[src/rtl/uart_tx_arbiter_pkg.sv]
// Shared definitions for the UART transmit arbiter: FSM state encoding,
// default widths and a constant-width helper.
package uart_tx_arbiter_pkg;

    localparam int unsigned DEFAULT_DATA_WIDTH = 8;
    localparam int unsigned DEFAULT_NUM_REQ    = 4;

    typedef enum logic [1:0] {
        ST_IDLE  = 2'b00,
        ST_GRANT = 2'b01,
        ST_SEND  = 2'b11,
        ST_WAIT  = 2'b10
    } state_t;

    // Bits needed to index 'value' items; never returns less than 1.
    function automatic int unsigned clog2(input int unsigned value);
        int unsigned w;
        w = 1;
        while ((64'd1 << w) < 64'(value)) begin
            w++;
        end
        return w;
    endfunction

endpackage

[src/rtl/uart_tx_arbiter_if.sv]
// Client/transmitter-side signal bundle of the UART transmit arbiter.
// slave: the arbiter's view; master: the environment (clients + transmitter).
interface uart_tx_arbiter_if
    import uart_tx_arbiter_pkg::*;
#(
    parameter int unsigned NUM_REQ    = DEFAULT_NUM_REQ,
    parameter int unsigned DATA_WIDTH = DEFAULT_DATA_WIDTH
);
    localparam int unsigned IW = clog2(NUM_REQ);

    logic [NUM_REQ-1:0]            req;
    logic [NUM_REQ*DATA_WIDTH-1:0] req_data;
    logic [NUM_REQ-1:0]            ack;
    logic [DATA_WIDTH-1:0]         tx_data;
    logic                          tx_send;
    logic                          tx_busy;
    logic [IW-1:0]                 active_id;
    logic                          tx_active;
    logic                          tx_err;

    modport slave (
        input  req, req_data, tx_busy,
        output ack, tx_data, tx_send, active_id, tx_active, tx_err
    );

    modport master (
        output req, req_data, tx_busy,
        input  ack, tx_data, tx_send, active_id, tx_active, tx_err
    );

endinterface

[src/rtl/uart_tx_arbiter_rr_pick.sv]
// Round-robin pick: first set request bit searching upward from ptr+1,
// wrapping, so the previous winner has lowest priority.
module rr_pick
    import uart_tx_arbiter_pkg::*;
#(
    parameter  int unsigned NUM_REQ = DEFAULT_NUM_REQ,
    localparam int unsigned IW      = clog2(NUM_REQ)
) (
    input  logic [NUM_REQ-1:0] req,
    input  logic [IW-1:0]      ptr,
    output logic [IW-1:0]      winner,
    output logic               any_req
);

    // Rotating priority search starting just after the last winner
    always_comb begin
        int unsigned idx;
        winner  = '0;
        any_req = 1'b0;
        for (int unsigned i = 1; i <= NUM_REQ; i++) begin
            idx = 32'(ptr) + i;
            if (idx >= NUM_REQ) begin
                idx = idx - NUM_REQ;
            end
            if (!any_req && req[IW'(idx)]) begin
                any_req = 1'b1;
                winner  = IW'(idx);
            end
        end
    end

endmodule

[src/rtl/uart_tx_arbiter.sv]
// Shares one UART transmitter between NUM_REQ byte producers, round-robin.
// Latches the winner's byte, raises send until the transmitter reports busy,
// then waits for busy to fall before the next grant. Aborts with tx_err if
// busy never rises within BUSY_TIMEOUT cycles.
module uart_tx_arbiter
    import uart_tx_arbiter_pkg::*;
#(
    parameter int unsigned NUM_REQ      = DEFAULT_NUM_REQ,
    parameter int unsigned DATA_WIDTH   = DEFAULT_DATA_WIDTH,
    parameter int unsigned BUSY_TIMEOUT = 4096
) (
    input  logic              clk,
    input  logic              reset,
    uart_tx_arbiter_if.slave  bus
);

    localparam int unsigned IW = clog2(NUM_REQ);
    localparam int unsigned CW = clog2(BUSY_TIMEOUT) + 1;

    state_t                state;
    state_t                state_nxt;
    logic [IW-1:0]         ptr;
    logic [IW-1:0]         win_q;
    logic [IW-1:0]         pick;
    logic                  any_req;
    logic [CW-1:0]         cnt;
    logic [DATA_WIDTH-1:0] data_q;
    logic [DATA_WIDTH-1:0] sel_data;
    logic [IW-1:0]         id_q;
    logic                  err_q;
    logic                  abort;

    rr_pick #(
        .NUM_REQ (NUM_REQ)
    ) u_pick (
        .req     (bus.req),
        .ptr     (ptr),
        .winner  (pick),
        .any_req (any_req)
    );

    // State register
    always_ff @(posedge clk or negedge reset) begin
        if (!reset) begin
            state <= ST_IDLE;
        end else begin
            state <= state_nxt;
        end
    end

    // Next-state decode; abort flags a SEND that never saw busy
    always_comb begin
        state_nxt = state;
        abort     = 1'b0;
        case (state)
            ST_IDLE: begin
                if (any_req) begin
                    state_nxt = ST_GRANT;
                end
            end
            ST_GRANT: begin
                state_nxt = ST_SEND;
            end
            ST_SEND: begin
                if (bus.tx_busy) begin
                    state_nxt = ST_WAIT;
                end else if (cnt == CW'(BUSY_TIMEOUT - 1)) begin
                    abort     = 1'b1;
                    state_nxt = ST_IDLE;
                end
            end
            ST_WAIT: begin
                if (!bus.tx_busy) begin
                    state_nxt = ST_IDLE;
                end
            end
            default: begin
                state_nxt = ST_IDLE;
            end
        endcase
    end

    // Byte of the granted requester
    always_comb begin
        sel_data = '0;
        for (int unsigned i = 0; i < NUM_REQ; i++) begin
            if (win_q == IW'(i)) begin
                sel_data = bus.req_data[i*DATA_WIDTH +: DATA_WIDTH];
            end
        end
    end

    // Winner capture, data latch, rr pointer, timeout counter and error pulse
    always_ff @(posedge clk or negedge reset) begin
        if (!reset) begin
            ptr    <= IW'(NUM_REQ - 1);
            win_q  <= '0;
            cnt    <= '0;
            data_q <= '0;
            id_q   <= '0;
            err_q  <= 1'b0;
        end else begin
            err_q <= abort;
            if (state == ST_IDLE && any_req) begin
                win_q <= pick;
            end
            if (state == ST_GRANT) begin
                data_q <= sel_data;
                id_q   <= win_q;
                ptr    <= win_q;
                cnt    <= '0;
            end else if (state == ST_SEND && cnt != '1) begin
                cnt <= cnt + 1'b1;
            end
        end
    end

    // State-decoded handshake outputs
    always_comb begin
        bus.ack = '0;
        if (state == ST_GRANT) begin
            bus.ack[win_q] = 1'b1;
        end
        bus.tx_send   = (state == ST_SEND);
        bus.tx_active = (state != ST_IDLE);
    end

    assign bus.tx_data   = data_q;
    assign bus.active_id = id_q;
    assign bus.tx_err    = err_q;

endmodule

[src/flat_wrapper.sv]
// flat-port wrapper written by rule: the top's interface ports become plain ports
module uart_tx_arbiter_flat import uart_tx_arbiter_pkg::*;
#(
    parameter int unsigned NUM_REQ      = DEFAULT_NUM_REQ,
    parameter int unsigned DATA_WIDTH   = DEFAULT_DATA_WIDTH,
    parameter int unsigned BUSY_TIMEOUT = 4096
)
  (clk, reset, bus_req, bus_req_data, bus_tx_busy, bus_ack, bus_tx_data, bus_tx_send, bus_active_id, bus_tx_active, bus_tx_err);
  uart_tx_arbiter_if #(.NUM_REQ(NUM_REQ), .DATA_WIDTH(DATA_WIDTH)) bus_i ();
  input  logic clk;
  input  logic reset;
  input wire logic [$bits(bus_i.req)-1:0] bus_req;
  input wire logic [$bits(bus_i.req_data)-1:0] bus_req_data;
  input wire logic [$bits(bus_i.tx_busy)-1:0] bus_tx_busy;
  output wire logic [$bits(bus_i.ack)-1:0] bus_ack;
  output wire logic [$bits(bus_i.tx_data)-1:0] bus_tx_data;
  output wire logic [$bits(bus_i.tx_send)-1:0] bus_tx_send;
  output wire logic [$bits(bus_i.active_id)-1:0] bus_active_id;
  output wire logic [$bits(bus_i.tx_active)-1:0] bus_tx_active;
  output wire logic [$bits(bus_i.tx_err)-1:0] bus_tx_err;
  assign bus_i.req = bus_req;
  assign bus_i.req_data = bus_req_data;
  assign bus_i.tx_busy = bus_tx_busy;
  assign bus_ack = bus_i.ack;
  assign bus_tx_data = bus_i.tx_data;
  assign bus_tx_send = bus_i.tx_send;
  assign bus_active_id = bus_i.active_id;
  assign bus_tx_active = bus_i.tx_active;
  assign bus_tx_err = bus_i.tx_err;
  uart_tx_arbiter #(.NUM_REQ(NUM_REQ), .DATA_WIDTH(DATA_WIDTH), .BUSY_TIMEOUT(BUSY_TIMEOUT)) u_core (.clk(clk), .reset(reset), .bus(bus_i));
endmodule
[config.mk]
export PLATFORM = asap7
export DESIGN_NAME = uart_tx_arbiter_flat
export DESIGN_NICKNAME = d
export VERILOG_FILES = /design/src/rtl/uart_tx_arbiter_pkg.sv /design/src/rtl/uart_tx_arbiter_if.sv /design/src/rtl/uart_tx_arbiter_rr_pick.sv /design/src/rtl/uart_tx_arbiter.sv /design/src/flat_wrapper.sv
export SDC_FILE = /design/constraint.sdc
export NUM_CORES = 1
export LEC_CHECK = 0
export BUFFER_PORTS_ARGS = -buffer_cell BUFx3_ASAP7_75t_R
export CAP_MARGIN = 20
export CORE_MARGIN = 1
export CORE_UTILIZATION = 35
export CORNER = TC
export CTS_BUF_LIST = BUFx2_ASAP7_75t_R
export CTS_CLUSTER_DIAMETER = 5
export CTS_CLUSTER_SIZE = 10
export DETAILED_ROUTE_END_ITERATION = 16
export SETUP_SLACK_MARGIN = 20.0
export SYNTH_ARGS = -nofsm -noshare
export SYNTH_HDL_FRONTEND = slang
export SYNTH_SLANG_ARGS = --single-unit
[constraint.sdc]
# times in ps, capacitances in fF
create_clock -name clk -period 605 [get_ports clk]
set_clock_uncertainty 5 [all_clocks]
set_input_delay 181.5 -clock clk [delete_from_list [all_inputs] [get_ports clk]]
set_output_delay 181.5 -clock clk [all_outputs]
set_load 0.5 [all_outputs]
* Word level (Yosys, flattened, before mapping)
Cells that the tools add are included.
** Word-level totals
- Output and inout bits :: 17
- Word-level logic and storage cells :: 88
- Bits of input ports :: 39
- Flip-flop bits (word level) :: 30
** Cells by class
- Reduce and logical (&&, ||, !) cells :: 14
- $lt $le $gt $ge :: 10
- Muxes and demuxes :: 37
- $add $sub $neg :: 9
- Eq/ne operators :: 11
** Operators with widths (number)
- 2-to-1 mux 8 bit :: 4
- 2-to-1 mux 13 bit :: 2
- 2-to-1 mux 2 bit :: 12
- less-than comparator 2 x 3 -> 1 bit, second input constant :: 5
- adder 13 x 1 -> 13 bit, second input constant :: 1
- equality test 13 x 12 -> 1 bit, second input constant :: 1
- != test 13 bit, second input constant :: 1
- 2-to-1 mux 1 bit :: 12
- greater-or-equal comparator 3 bit, second input constant :: 3
- binary-select mux 1 bit (select 2 bit) :: 4
- equality test 2 bit, second input constant :: 4
- one-hot mux 2 bit (4 select lines) :: 1
- subtractor 2 x 1 -> 2 bit, second input constant :: 4
- adder 2 x 2 -> 3 bit, second input constant :: 2
- logical AND 1 bit :: 6
- adder 2 x 3 -> 4 bit, second input constant :: 1
- equality test 2 x 1 -> 1 bit, second input constant :: 2
- greater-or-equal comparator 4 x 3 -> 1 bit, second input constant :: 1
- logical NOT 2 bit :: 2
- 2-to-1 mux 4 bit :: 1
- nonzero test 2 bit :: 2
- adder 2 x 1 -> 3 bit, second input constant :: 1
- logical NOT 1 bit :: 3
- != test 3 x 2 -> 1 bit, second input constant :: 1
- 5 further kinds :: 5

* Depth between registers and ports, before layout
Gate-level depths: netlist of the first run.
- Depth after elaboration :: 17
- Mapped depth :: 6
- Mapped depth without buffers :: 5

* Modules after synthesis
A second synthesis of the first run with hierarchy kept.
** Second synthesis, totals
- Cell total of the unflattened synthesis :: 201
- Area, all modules :: 26.783 um^2
** By module, submodules not included
- uart_tx_arbiter :: cells each 185, area each 25.486 um^2, seq. area each 11.372 um^2, instances 1
- rr_pick :: cells each 16, area each 1.298 um^2, seq. area each 0.000 um^2, instances 1

* Least setup slack after synthesis of the first run
OpenSTA, ideal clock, no wires.
- Path type :: register to output
- Start :: register u_core.state[0]
- End :: output port bus_ack[0]
- Arrival time :: 163.8 ps
- Stages on the path, launching flop included :: 4
- Slack :: 254.7 ps
- Path through :: DFFASRHQNx1 > INVx1 > AND3x1 > AND2x2
** On the way
- Longest elaborated chain between the ends :: 2
** RTL lines
- from (decl) :: RTL line uart_tx_arbiter.sv:20 : state_t state;
- from (signal assigned) :: RTL line uart_tx_arbiter.sv:47 : state <= state_nxt;
- equality test 2 x 1 -> 1 bit :: RTL line uart_tx_arbiter.sv:121 : if (state == ST_GRANT) begin
- 2-to-1 mux 4 bit :: RTL line uart_tx_arbiter.sv:121
- to (decl) :: RTL line flat_wrapper.sv:15 : output wire logic [$bits(bus_i.ack)-1:0] bus_ack;
No other way between the ends.

* Worst setup path after layout of the first run
- Start :: register u_core.state[0]
- End :: output port bus_ack[2]
The elaborated chain is that of the path after synthesis.

==> metrics.md, run 1 <==
| Metric | Value |
|---|---|
| CTS buffer count | 5 |
| Yosys top cell by area | DFFASRHQNx1 |
| Post_cts resized | 0 |
| Max Transition Viols Final | 0 |
| Tmin final | roughly 500 ps |
| Wl on M2 | 211 um |
| Internal power | 167 uW |
| Critical Path AT | between 300 and 400 ps |
| PortBufs | 55 |
| Top post-synthesis cells by area | DFFASRHQNx1 44%, AO21x1 8.8%, AND2x2 7.7% |
| # clock sinks | 30 |
| Vias in the first global route | about 2.0k |
| Fillers | ~400 |
| WL M3 | 274 um |
| Cell Area, Synth | approximately 26 sq um |
| Io pins | 56 |
| H-tree depth | 2 |
| Critical path endpoint category | primary output |
| Worst path required time | roughly 420 ps |
| Via density | slightly above 6 |
| Rows | 31 |
| FF+latch area | about 11 sq um |
| Die height | ~11 um |
| # setup viols final | 0 |
| GP Congestion | roughly 0.52 |
| Area grow syn2layout | 30.0% |
| Mapped Avg Cell Area | 0.140 sq um |
| TritonCTS clock tree | done |
| Core ar. | between 70 and 80 sq um |
| Clk Latency, worst-skew pair | 50 ps |
| DR WL M4 | approximately 34 um |
| Area occupied by multi-input gates | approximately 13 sq um |
| Sw Pwr | about 110 uW |
| Fraction of layout cells with a size suffix above 1 | around 40% |
| CP Class | reg2out |
| Wire length per cell | 1.71 um |
| Count leader, synth | DFFASRHQNx1 |
| Switching Share | roughly 39% |
| Post-Syn Instances | approximately 190 |
| Outcome | finished, final reports clean |
| Final Cycle Share | 80.6% |
| Largest net degree at the start of global routing | 31 |
| Clock buffer depth | 2 |
| PD cells | between 8000 and 9000 nW/um^2 |
| Number of synthesized register bits | 30 |
| Grt ovf | 0 |
| Residual DRC | 0 |
| Max-Cap Viols | 0 |
| Inserted Diodes | 0 |
| Top cell type's share of synthesized area | about 44% |
| Worst-margin pin slew | slightly above 200 ps |
| Setup crit start kind | register |
| Final core utilization | a little under half |
| Root buf cell | BUFx2 |
| Worst min path class | reg2reg |
| Initial DRC count | between 60 and 70 |
| Unrepaired setup endpoints after global routing | no |
| Syn. warnings | 1 |
| Overall via count from detail_route | between 2k and 2.5k |
| Commonest cells post-synth | 30 x DFFASRHQNx1, 26 x AO21x1, 23 x AND2x2, 22 x INVx1, 11 x OAI21x1 |
| Total negative setup slack | 0 ps |
| Crit Path Max Fanout | 14 |
| Combinational share of power | between 50% and 60% |
| Die area | 113 sq um |
| Reg clk slew, reported paths | slightly above 30 ps |
| Post-Route WL | 567 um |
| Die width | 10.6 um |
| Sequential share of power | 38.1% |
| Ys flop type | DFFASRHQNx1 |
| Post-synthesis cell type count | 27 |
| Starting Density | between 30% and 40% |
| # hold bufs at CTS | 0 |
| DP HPWL | 439 um |
| Final Hold Fails | 0 |
| Setup repair bufs after CTS | 0 |
| Clock share of power | roughly 11% |
| Leak | 0.0237 uW |
| Antenna viol nets, final | 0 |
| First-pass GRT wire length | about 900 um |
| Async S/R FF share, synth | 100% |
| GRT Total Usage | approximately 6.5% |
| VDD IR max | 0.00188 V |
| Post-layout nets | 307 |
| Fmax achieved | 2.05 GHz |
| Post-synthesis sequential area ratio | 43.8% |
| Total chip power | 276 uW |
| Worst slew margin | between 30% and 40% |
| Final hold slack | slightly below 60 ps |
| 1st-pass router iterations | 3 |
[registers in the layout, summed over array words and instances (netlist names)]
name,flops
u_core.state,2
u_core.bus.active_id,2
u_core.ptr,2
u_core.cnt,13
u_core.bus.tx_data,8
u_core.bus.tx_err,1
u_core.win_q,2
[critical path: stages, from the launching register on]
cell and delay [ps]:
DFFASRHQNx1 108, INVx1 52, AND3x1 45, AND2x2 27, BUFx3 16
[per-stage QoR]
stage | setup slack (ps) | cell area, sq um | cells
floorplan | 255 | 27.3 | 215
global placement | 180 | 33.2 | 323
detailed placement | 178 | 33.2 | 323
CTS | 116 | 33.8 | 331
global route | 102 | 33.8 | 331
finish | 118 | 33.8 | 331
[cell families (layout without fill, tap and decap cells)]
| family | count (synthesis) | after routing | share of synthesized area [%] |
|---|---|---|---|
| AOI/OAI and AO/OA | 61 | 61 | 26.4 |
| and+or+nand+nor | 60 | 60 | 21.5 |
| buffers and inverters | 31 | 85 | 6.23 |
| DFF | 30 | 30 | 43.8 |
| xor gates and xnor gates | 3 | 3 | 1.85 |
| other | 1 | 30 | 0.168 |
[area by class of cell]
class	instances	share of cell area (%)
multi-input combinational	124	38.3
sequential	30	33.7
timing repair buffer	55	14.2
tap	62	5.35
tie	30	3.89
inverter	22	2.85
clock buffer	6	1.30
clock inverter	2	0.345
[final timing paths]
kind | start | cells past startpoint | endpoint | slack [ps]
min reg2reg | u_core.bus.active_id[0] | 1 | u_core.bus.active_id[0] | 59
min in group asynchronous | reset | 1 | u_core.cnt[5] | 130
max in group asynchronous | reset | 1 | u_core.ptr[0] | 409
min | u_core.bus.active_id[0] | 1 | u_core.bus.active_id[0] | 59
max reg2reg | u_core.state[0] | 4 | u_core.bus.tx_data[2] | 253
max | u_core.state[0] | 4 | bus_ack[2] | 118
[layout by cell type (no fill, tap or decap), types with 7 or more instances in the layout]
master	n
AO21x1	26
TIEHIx1	30
INVx1	22
AND2x2	23
OA222x2	7
DFFASRHQNx1	30
OR3x1	7
OAI21x1	11
BUFx3	55
AND3x1	7
NAND2x1	7
[power by group through the flow]
stage	registers [uW]	logic (uW)	clock network, uW
after global placement	107	141	0
after CTS	105	141	31.7
after detailed placement	107	141	0
after floorplan	90.9	122	0
final	105	140	30.8
after global routing	108	148	33.3
[per-layer routing]
layer	vias to the layer above	part of all wire, %	track usage [%]
M1	788	-	-
M2	1093	37	13.7
M3	91	48	12.6
M4	43	6.0	2.29
M5	0	8.3	3.32
M6	0	0	0
M7	-	0	0
Power figures use the tool's default switching activity.
==> inputs of run 2 (changes only) <==
--- a/config.mk
+++ b/config.mk
@@ -5,6 +5,7 @@
 export SDC_FILE = /design/constraint.sdc
 export NUM_CORES = 1
 export LEC_CHECK = 0
+export ABC_AREA = 1
 export BUFFER_PORTS_ARGS = -buffer_cell BUFx3_ASAP7_75t_R
 export CAP_MARGIN = 20
 export CORE_MARGIN = 1
==> constraint.sdc (replaced) <==
# times in ps, capacitances in fF
create_clock -name clk -period 480 [get_ports clk]
set_clock_uncertainty 5 [all_clocks]
set_input_delay 144 -clock clk [delete_from_list [all_inputs] [get_ports clk]]
set_output_delay 144 -clock clk [all_outputs]
set_load 0.5 [all_outputs]
==> metrics.md, run 2 <==
| Metric | Value |
|---|---|
| FF+latch area | 11.4 sq um (unchanged) |
| Worst min path class | reg2reg |
| Io pins | 56 (unchanged) |
| Inserted Diodes | 0 (unchanged) |
| Clk Latency, worst-skew pair | 51 ps (about the same) |
| Residual DRC | 0 (unchanged) |
| GRT Total Usage | 6.15% (-0.37 points) |
| CTS buffer count | 5 (unchanged) |
| Clock share of power | 8.6% (-2.6 points) |
| # setup viols final | 0 (unchanged) |
| Top post-synthesis cells by area | DFFASRHQNx1 34%, OAI21x1 11%, NAND2x1 10% |
| Area grow syn2layout | 24.1% |
| Die area | 139 sq um (+24%) |
| Yosys top cell by area | DFFASRHQNx1 |
| Largest stage delay, worst path | 81 ps (-27 ps) |
| CP Class | reg2out |
| Total negative setup slack | 0 ps (unchanged) |
| Final WS setup | 80.7 ps (-37.0 ps) |
| GP Congestion | 0.537 (+2.6%) |
| Critical Path AT | 250 ps (-50 ps) |
| Number of synthesized register bits | 30 (unchanged) |
| Post-synthesis cell type count | 31 (+15%) |
| Cell Area, Synth | 33.6 sq um (+29%) |
| Max reg flops | 13 (unchanged) |
| Overall via count from detail_route | 2,477 (+23%) |
| Cell family with the largest share of critical-path delay | flip-flops |
| Post_cts resized | 0 (unchanged) |
| Max-Cap Viols | 0 (unchanged) |
| Fmax achieved | 2.50 GHz |
| Max Transition Viols Final | 0 (unchanged) |
| VDD IR max | 0.00334 V (+78%) |
| Worst path slowest cell | DFFASRHQNx1 |
| Top cell type's share of synthesized area | 33.8% (-9.9 points) |
| Most flops, register | u_core.cnt |
| CP Launch Point | u_core.win_q[0] |
| Critical path endpoint category | primary output |
| PD cells | 11,100 nW/um^2 (+36%) |
| Reg clk slew, reported paths | 31 ps (about the same) |
| Vias in the first global route | 2,478 (+24%) |
| Switching Share | 49.4% (+10 points) |
| Setup repair bufs after CTS | 0 (unchanged) |
| Rows | 35 (+13%) |
| Starting Density | 36.6% (+0.43 points) |
| Post-synthesis sequential area ratio | 33.8% (-9.9 points) |
| # clock sinks | 30 (unchanged) |
| Leak | 0.0291 uW (+22%) |
| H-tree depth | 2 (unchanged) |
| Post-Syn Instances | 268 (+44%) |
| Die height | 11.8 um (+11%) |
| Most frequent cells in the layout | 59 x BUFx3, 41 x INVx1, 39 x NAND2x1, 33 x OAI21x1, 31 x NOR2x1 |
| Antenna viol nets, final | 0 (unchanged) |
| 1st-pass router iterations | 2 (-1) |
| Fillers | 500 (+23%) |
| Count leader, synth | INVx1 |
| Internal power | 234 uW (+40%) |
| Worst-margin pin slew | 139 ps (-63.2 ps) |
| Mapped Avg Cell Area | 0.125 sq um (-10%) |
| Sw Pwr | 229 uW (+110%) |
| HP Start | u_core.bus.tx_data[3] |
| Async S/R FF share, synth | 100% (unchanged) |
| Fraction of layout cells with a size suffix above 1 | 28.0% (-12 points) |
| Worst r2r src | u_core.ptr[0] |
| Sequential share of power | 27.3% (-11 points) |
| Crit Path Max Fanout | 8 (-6) |
| Initial DRC count | 49 (-27%) |
| Root buf cell | BUFx2 |
| Syn. warnings | 1 (unchanged) |
| Ys flop type | DFFASRHQNx1 |
| Worst path required time | 331 ps (-87 ps) |
| TritonCTS clock tree | done |
| Post-layout nets | 391 (+27%) |
| Wire length per cell | 1.53 um (-10%) |
| PortBufs | 55 (unchanged) |
| Outcome | finished, final reports clean |
| Tmin final | 399 ps |
| Final Cycle Share | 83.2% |
| Final Hold Fails | 0 (unchanged) |
| Grt ovf | 0 (unchanged) |
| Unrepaired setup endpoints after global routing | no |
| Worst path buffer plus inverter count | 2 (unchanged) |
| Die width | 11.8 um (+11%) |
| Commonest cells post-synth | 41 x INVx1, 39 x NAND2x1, 33 x OAI21x1, 31 x NOR2x1, 30 x DFFASRHQNx1 |
| Total chip power | 464 uW (+68%) |
| Setup crit start kind | register |
| Pre-CTS setup slack | 140 ps (-37.9 ps) |
| Clock buffer depth | 2 (unchanged) |
| Area occupied by multi-input gates | 19.4 sq um (+50%) |
| Via density | 5.86 (-3.8%) |
| Final core utilization | 45.4% (-1.6 points) |
| Worst slew margin | 56.7% (+20 points) |
| First-pass GRT wire length | 1.11 mm (+19%) |
| Largest net degree at the start of global routing | 31 (unchanged) |
| Combinational share of power | 64.1% (+13 points) |
| Commonest non-fill, non-tap cell in the layout | BUFx3 |
| DP HPWL | 510 um (+16%) |
| Crit-path cells | INVx1, NOR2x1, AND2x2, BUFx3 |
| # hold bufs at CTS | 0 (unchanged) |
| Post-Route WL | 649 um (+14%) |
| Core ar. | 91.9 sq um (+28%) |
## run 2: cell types whose count changed after synthesis, sizes merged, moves of 4 or more
cell   change
OA222      -7
AND2      -13
OA21       +4
NOR2      +30
OR3        -5
AO21      -13
OAI22      +7
OR4        -4
NAND2     +33
AOI21      +5
OAI21     +22
INV       +20
## run 2: cell families after synthesis
group / share of synthesized area [%]
buffers and inverters: 8.29
AND/OR/NAND/NOR: 28.5
XOR/XNOR: 1.43
other: 0.130
AO/OA/AOI/OAI: 27.8
flip-flops: 33.8
## run 2: power by group through the flow
stage | Combinational [uW] | Sequential, uW | Clock (uW)
detailed placement | 300 | 129 | 0
global placement | 298 | 128 | 0
CTS | 300 | 127 | 40.6
floorplan | 263 | 114 | 0
finish | 298 | 126 | 39.8
global route | 316 | 129 | 42.7
## run 2: layout make-up
| type | count | area share, % |
|---|---|---|
| tie cells | 30 | 3.15 |
| clock buffers | 6 | 1.05 |
| well taps | 70 | 4.90 |
| repair buffers | 59 | 12.4 |
| multi-input cells | 184 | 46.5 |
| clock inverters | 2 | 0.280 |
| inverters | 42 | 4.44 |
| flip-flops and latches | 30 | 27.3 |
## run 2: per-layer routing
metal  routed length (um)  track usage, %
M5                     48            3.64
M7                      0               0
M6                      0               0
M4                     42            1.60
M3                    310            11.9
M2                    247            13.1
## run 2: worst reg2reg max path: stages, from the launching register on
cell and delay (ps):
DFFASRHQNx1 119, INVx2 45, NAND2x1 23, NAND2x1 17
NOR2x1 29, AOI21x1 31, NAND2x1 23, NOR2x1 15
AOI21x1 13
## run 2: path summary, 6_finish.rpt
path	end	slack [ps]	cells after the start
worst max-delay path	bus_ack[2]	81	4
worst min-delay path	u_core.bus.tx_data[3]	52	1
worst max register to register	u_core.win_q[1]	145	8
worst min register to register	u_core.bus.tx_data[3]	52	1
max in group asynchronous	u_core.ptr[0]	327	1
min in group asynchronous	u_core.bus.active_id[0]	92	1
## run 2: through the flow
stage	hold WS [ps]	instances	area (sq um)
2_1_floorplan	50.9	297	34.9
3_3_place_gp	52.4	415	41.1
3_5_place_dp	52.8	415	41.1
4_1_cts	51.8	423	41.7
5_1_grt	52.0	423	41.7
6_report	51.7	423	41.7
==> inputs of run 3 (changes only) <==
==> constraint.sdc (replaced) <==
# times in ps, capacitances in fF
create_clock -name clk -period 416 [get_ports clk]
set_clock_uncertainty 5 [all_clocks]
set_input_delay 124.8 -clock clk [delete_from_list [all_inputs] [get_ports clk]]
set_output_delay 124.8 -clock clk [all_outputs]
set_load 0.5 [all_outputs]
==> metrics.md, run 3 (synthesis gave the netlist of run 2 again) <==
| Metric | Value |
|---|---|
| Outcome | finished, final reports clean |
| Rows | 35 (unchanged) |
| Reg clk slew, reported paths | 31 ps (about the same) |
| Inserted Diodes | 0 (unchanged) |
| Total negative setup slack | 0 ps (unchanged) |
| Final core utilization | 45.6% (+0.16 points) |
| # hold bufs at CTS | 0 (unchanged) |
| Worst min path class | reg2reg |
| Via density | 5.86 (about the same) |
| Setup crit start kind | register |
| Internal power | 272 uW (+16%) |
| Io pins | 56 (unchanged) |
| Worst reg2reg path depth | 7 (-1) |
| R2R Setup Slk | 98 ps (-47 ps) |
| Overall via count from detail_route | 2,483 (+0.24%) |
| Area grow syn2layout | 24.5% |
| Hold Crit Depth | 1 (unchanged) |
| Post-layout nets | 392 (+0.26%) |
| Worst path required time | 286 ps (-45 ps) |
| Residual DRC | 0 (unchanged) |
| VDD IR max | 0.00389 V (+16%) |
| # clock sinks | 30 (unchanged) |
| Clock buffer depth | 2 (unchanged) |
| Max Transition Viols Final | 0 (unchanged) |
| Setup repair bufs after CTS | 0 (unchanged) |
| Non-Filler Instances | 424 (+0.24%) |
| Post-DP Area | 41.2 sq um (+0.21%) |
| 1st-pass router iterations | 3 (+1) |
| Crit-path cells | INVx1, NOR2x1, AND2x2, BUFx3 |
| Clk Latency, worst-skew pair | 51 ps (about the same) |
| PortBufs | 55 (unchanged) |
| # setup viols final | 0 (unchanged) |
| Combinational share of power | 65.4% (+1.3 points) |
| Most frequent cells in the layout | 60 x BUFx3, 41 x INVx1, 39 x NAND2x1, 33 x OAI21x1 |
| Commonest non-fill, non-tap cell in the layout | BUFx3 |
| Wire length per cell | 1.50 um (-2.4%) |
| CP Class | reg2out |
| Die width | 11.8 um (unchanged) |
| Vias in the first global route | 2,401 (-3.1%) |
| GRT Total Usage | 5.85% (-0.30 points) |
| Worst-margin pin slew | 122 ps (-16.3 ps) |
| Fmax achieved | 2.63 GHz |
| Worst slew margin | 61.8% (+5.1 points) |
| Root buf cell | BUFx2 |
| Grt ovf | 0 (unchanged) |
| Post-Route WL | 635 um (-2.2%) |
| Die area | 139 sq um (unchanged) |
| CTS buffer count | 5 (unchanged) |
| Final Cycle Share | between 90% and 100% |
| Tmin final | ~380 ps |
| Initial DRC count | 38 (-22%) |
| Clock share of power | 8.5% (about the same) |
| Max reg flops | 13 (unchanged) |
| Most flops, register | u_core.cnt |
| Cell family with the largest share of critical-path delay | flip-flops |
| Antenna viol nets, final | 0 (unchanged) |
| Max-Cap Viols | 0 (unchanged) |
| Fillers | 544 (+8.8%) |
| Core ar. | 91.9 sq um (unchanged) |
| HP Start | u_core.bus.tx_data[3] |
| Final hold slack | 51.2 ps (-0.481 ps) |
| Post_cts resized | 0 (unchanged) |
| Critical path endpoint category | primary output |
| Fraction of layout cells with a size suffix above 1 | 28.5% (+0.49 points) |
| Largest net degree at the start of global routing | 31 (unchanged) |
| PD cells | 12,800 nW/um^2 (+15%) |
| Critical Path AT | 250 ps (about the same) |
| Placed insts | 416 (+0.24%) |
| Sw Pwr | 265 uW (+16%) |
| Die height | 11.8 um (unchanged) |
| Unrepaired setup endpoints after global routing | no |
| Design area | 41.8 sq um (+0.35%) |
| H-tree depth | 2 (unchanged) |
| Worst path slowest cell | DFFASRHQNx1 |
| First-pass GRT wire length | 1.05 mm (-5.1%) |
| R2r endpoint | u_core.cnt[9] |
| Worst path buffer plus inverter count | 2 (unchanged) |
| Sequential share of power | 26.1% (-1.2 points) |
| Switching Share | 49.4% (-0.084 points) |
| Final Hold Fails | 0 (unchanged) |
| Worst r2r src | u_core.cnt[1] |
| GP Congestion | 0.532 (-0.93%) |
| Starting Density | 36.6% (unchanged) |
| DP HPWL | 504 um (-1.1%) |
| Leak | 0.0292 uW (+0.56%) |
| Largest stage delay, worst path | 80 ps (about the same) |
| TritonCTS clock tree | done |
| Worst Hold Path EP | u_core.bus.tx_data[3] |
| Crit Path Max Fanout | 8 (unchanged) |
-- run 3: layer usage --
layer	track usage, %	routed length (um)	vias up
M5	3.34	47	0
M4	1.77	44	43
M2	12.5	245	1339
M1	-	-	1000
M6	0	0	0
M3	11.2	298	101
M7	0	0	-
-- run 3: layout make-up --
type                       instances  area, sq um  area share (%)
inverter                          42         1.85            4.43
tie                               30         1.31            3.14
timing repair buffer              60         5.25            12.5
multi-input combinational        184         19.5            46.5
sequential                        30         11.4            27.2
tap                               70         2.04            4.88
clock buffer                       6        0.437            1.05
clock inverter                     2        0.117           0.279
-- run 3: power groups by stage --
stage / combinational (uW) / clock, uW / sequential (uW)
after floorplan: 303 / 0 / 132
after global placement: 352 / 0 / 142
after detailed placement: 354 / 0 / 143
after CTS: 355 / 46.5 / 140
after global routing: 371 / 48.8 / 143
final: 352 / 45.5 / 140
-- run 3: worst max-delay path by stage --
stage                                from    endpoint  cells after the start  slack (ps)
after floorplan           u_core.state[0]  bus_ack[0]                      5         115
after global placement    u_core.state[0]  bus_ack[0]                      4          89
after detailed placement  u_core.state[0]  bus_ack[0]                      4          85
after CTS                 u_core.state[0]  bus_ack[0]                      4          24
after global routing      u_core.win_q[0]  bus_ack[2]                      4          23
final                     u_core.win_q[0]  bus_ack[2]                      4          36
-- run 3: per-stage QoR --
| stage | setup WS [ps] | total power (uW) |
|---|---|---|
| 2_1_floorplan | 115 | 434 |
| 3_3_place_gp | 88.6 | 494 |
| 3_5_place_dp | 84.9 | 496 |
| 4_1_cts | 24.1 | 542 |
| 5_1_grt | 23.4 | 563 |
| 6_report | 35.9 | 538 |
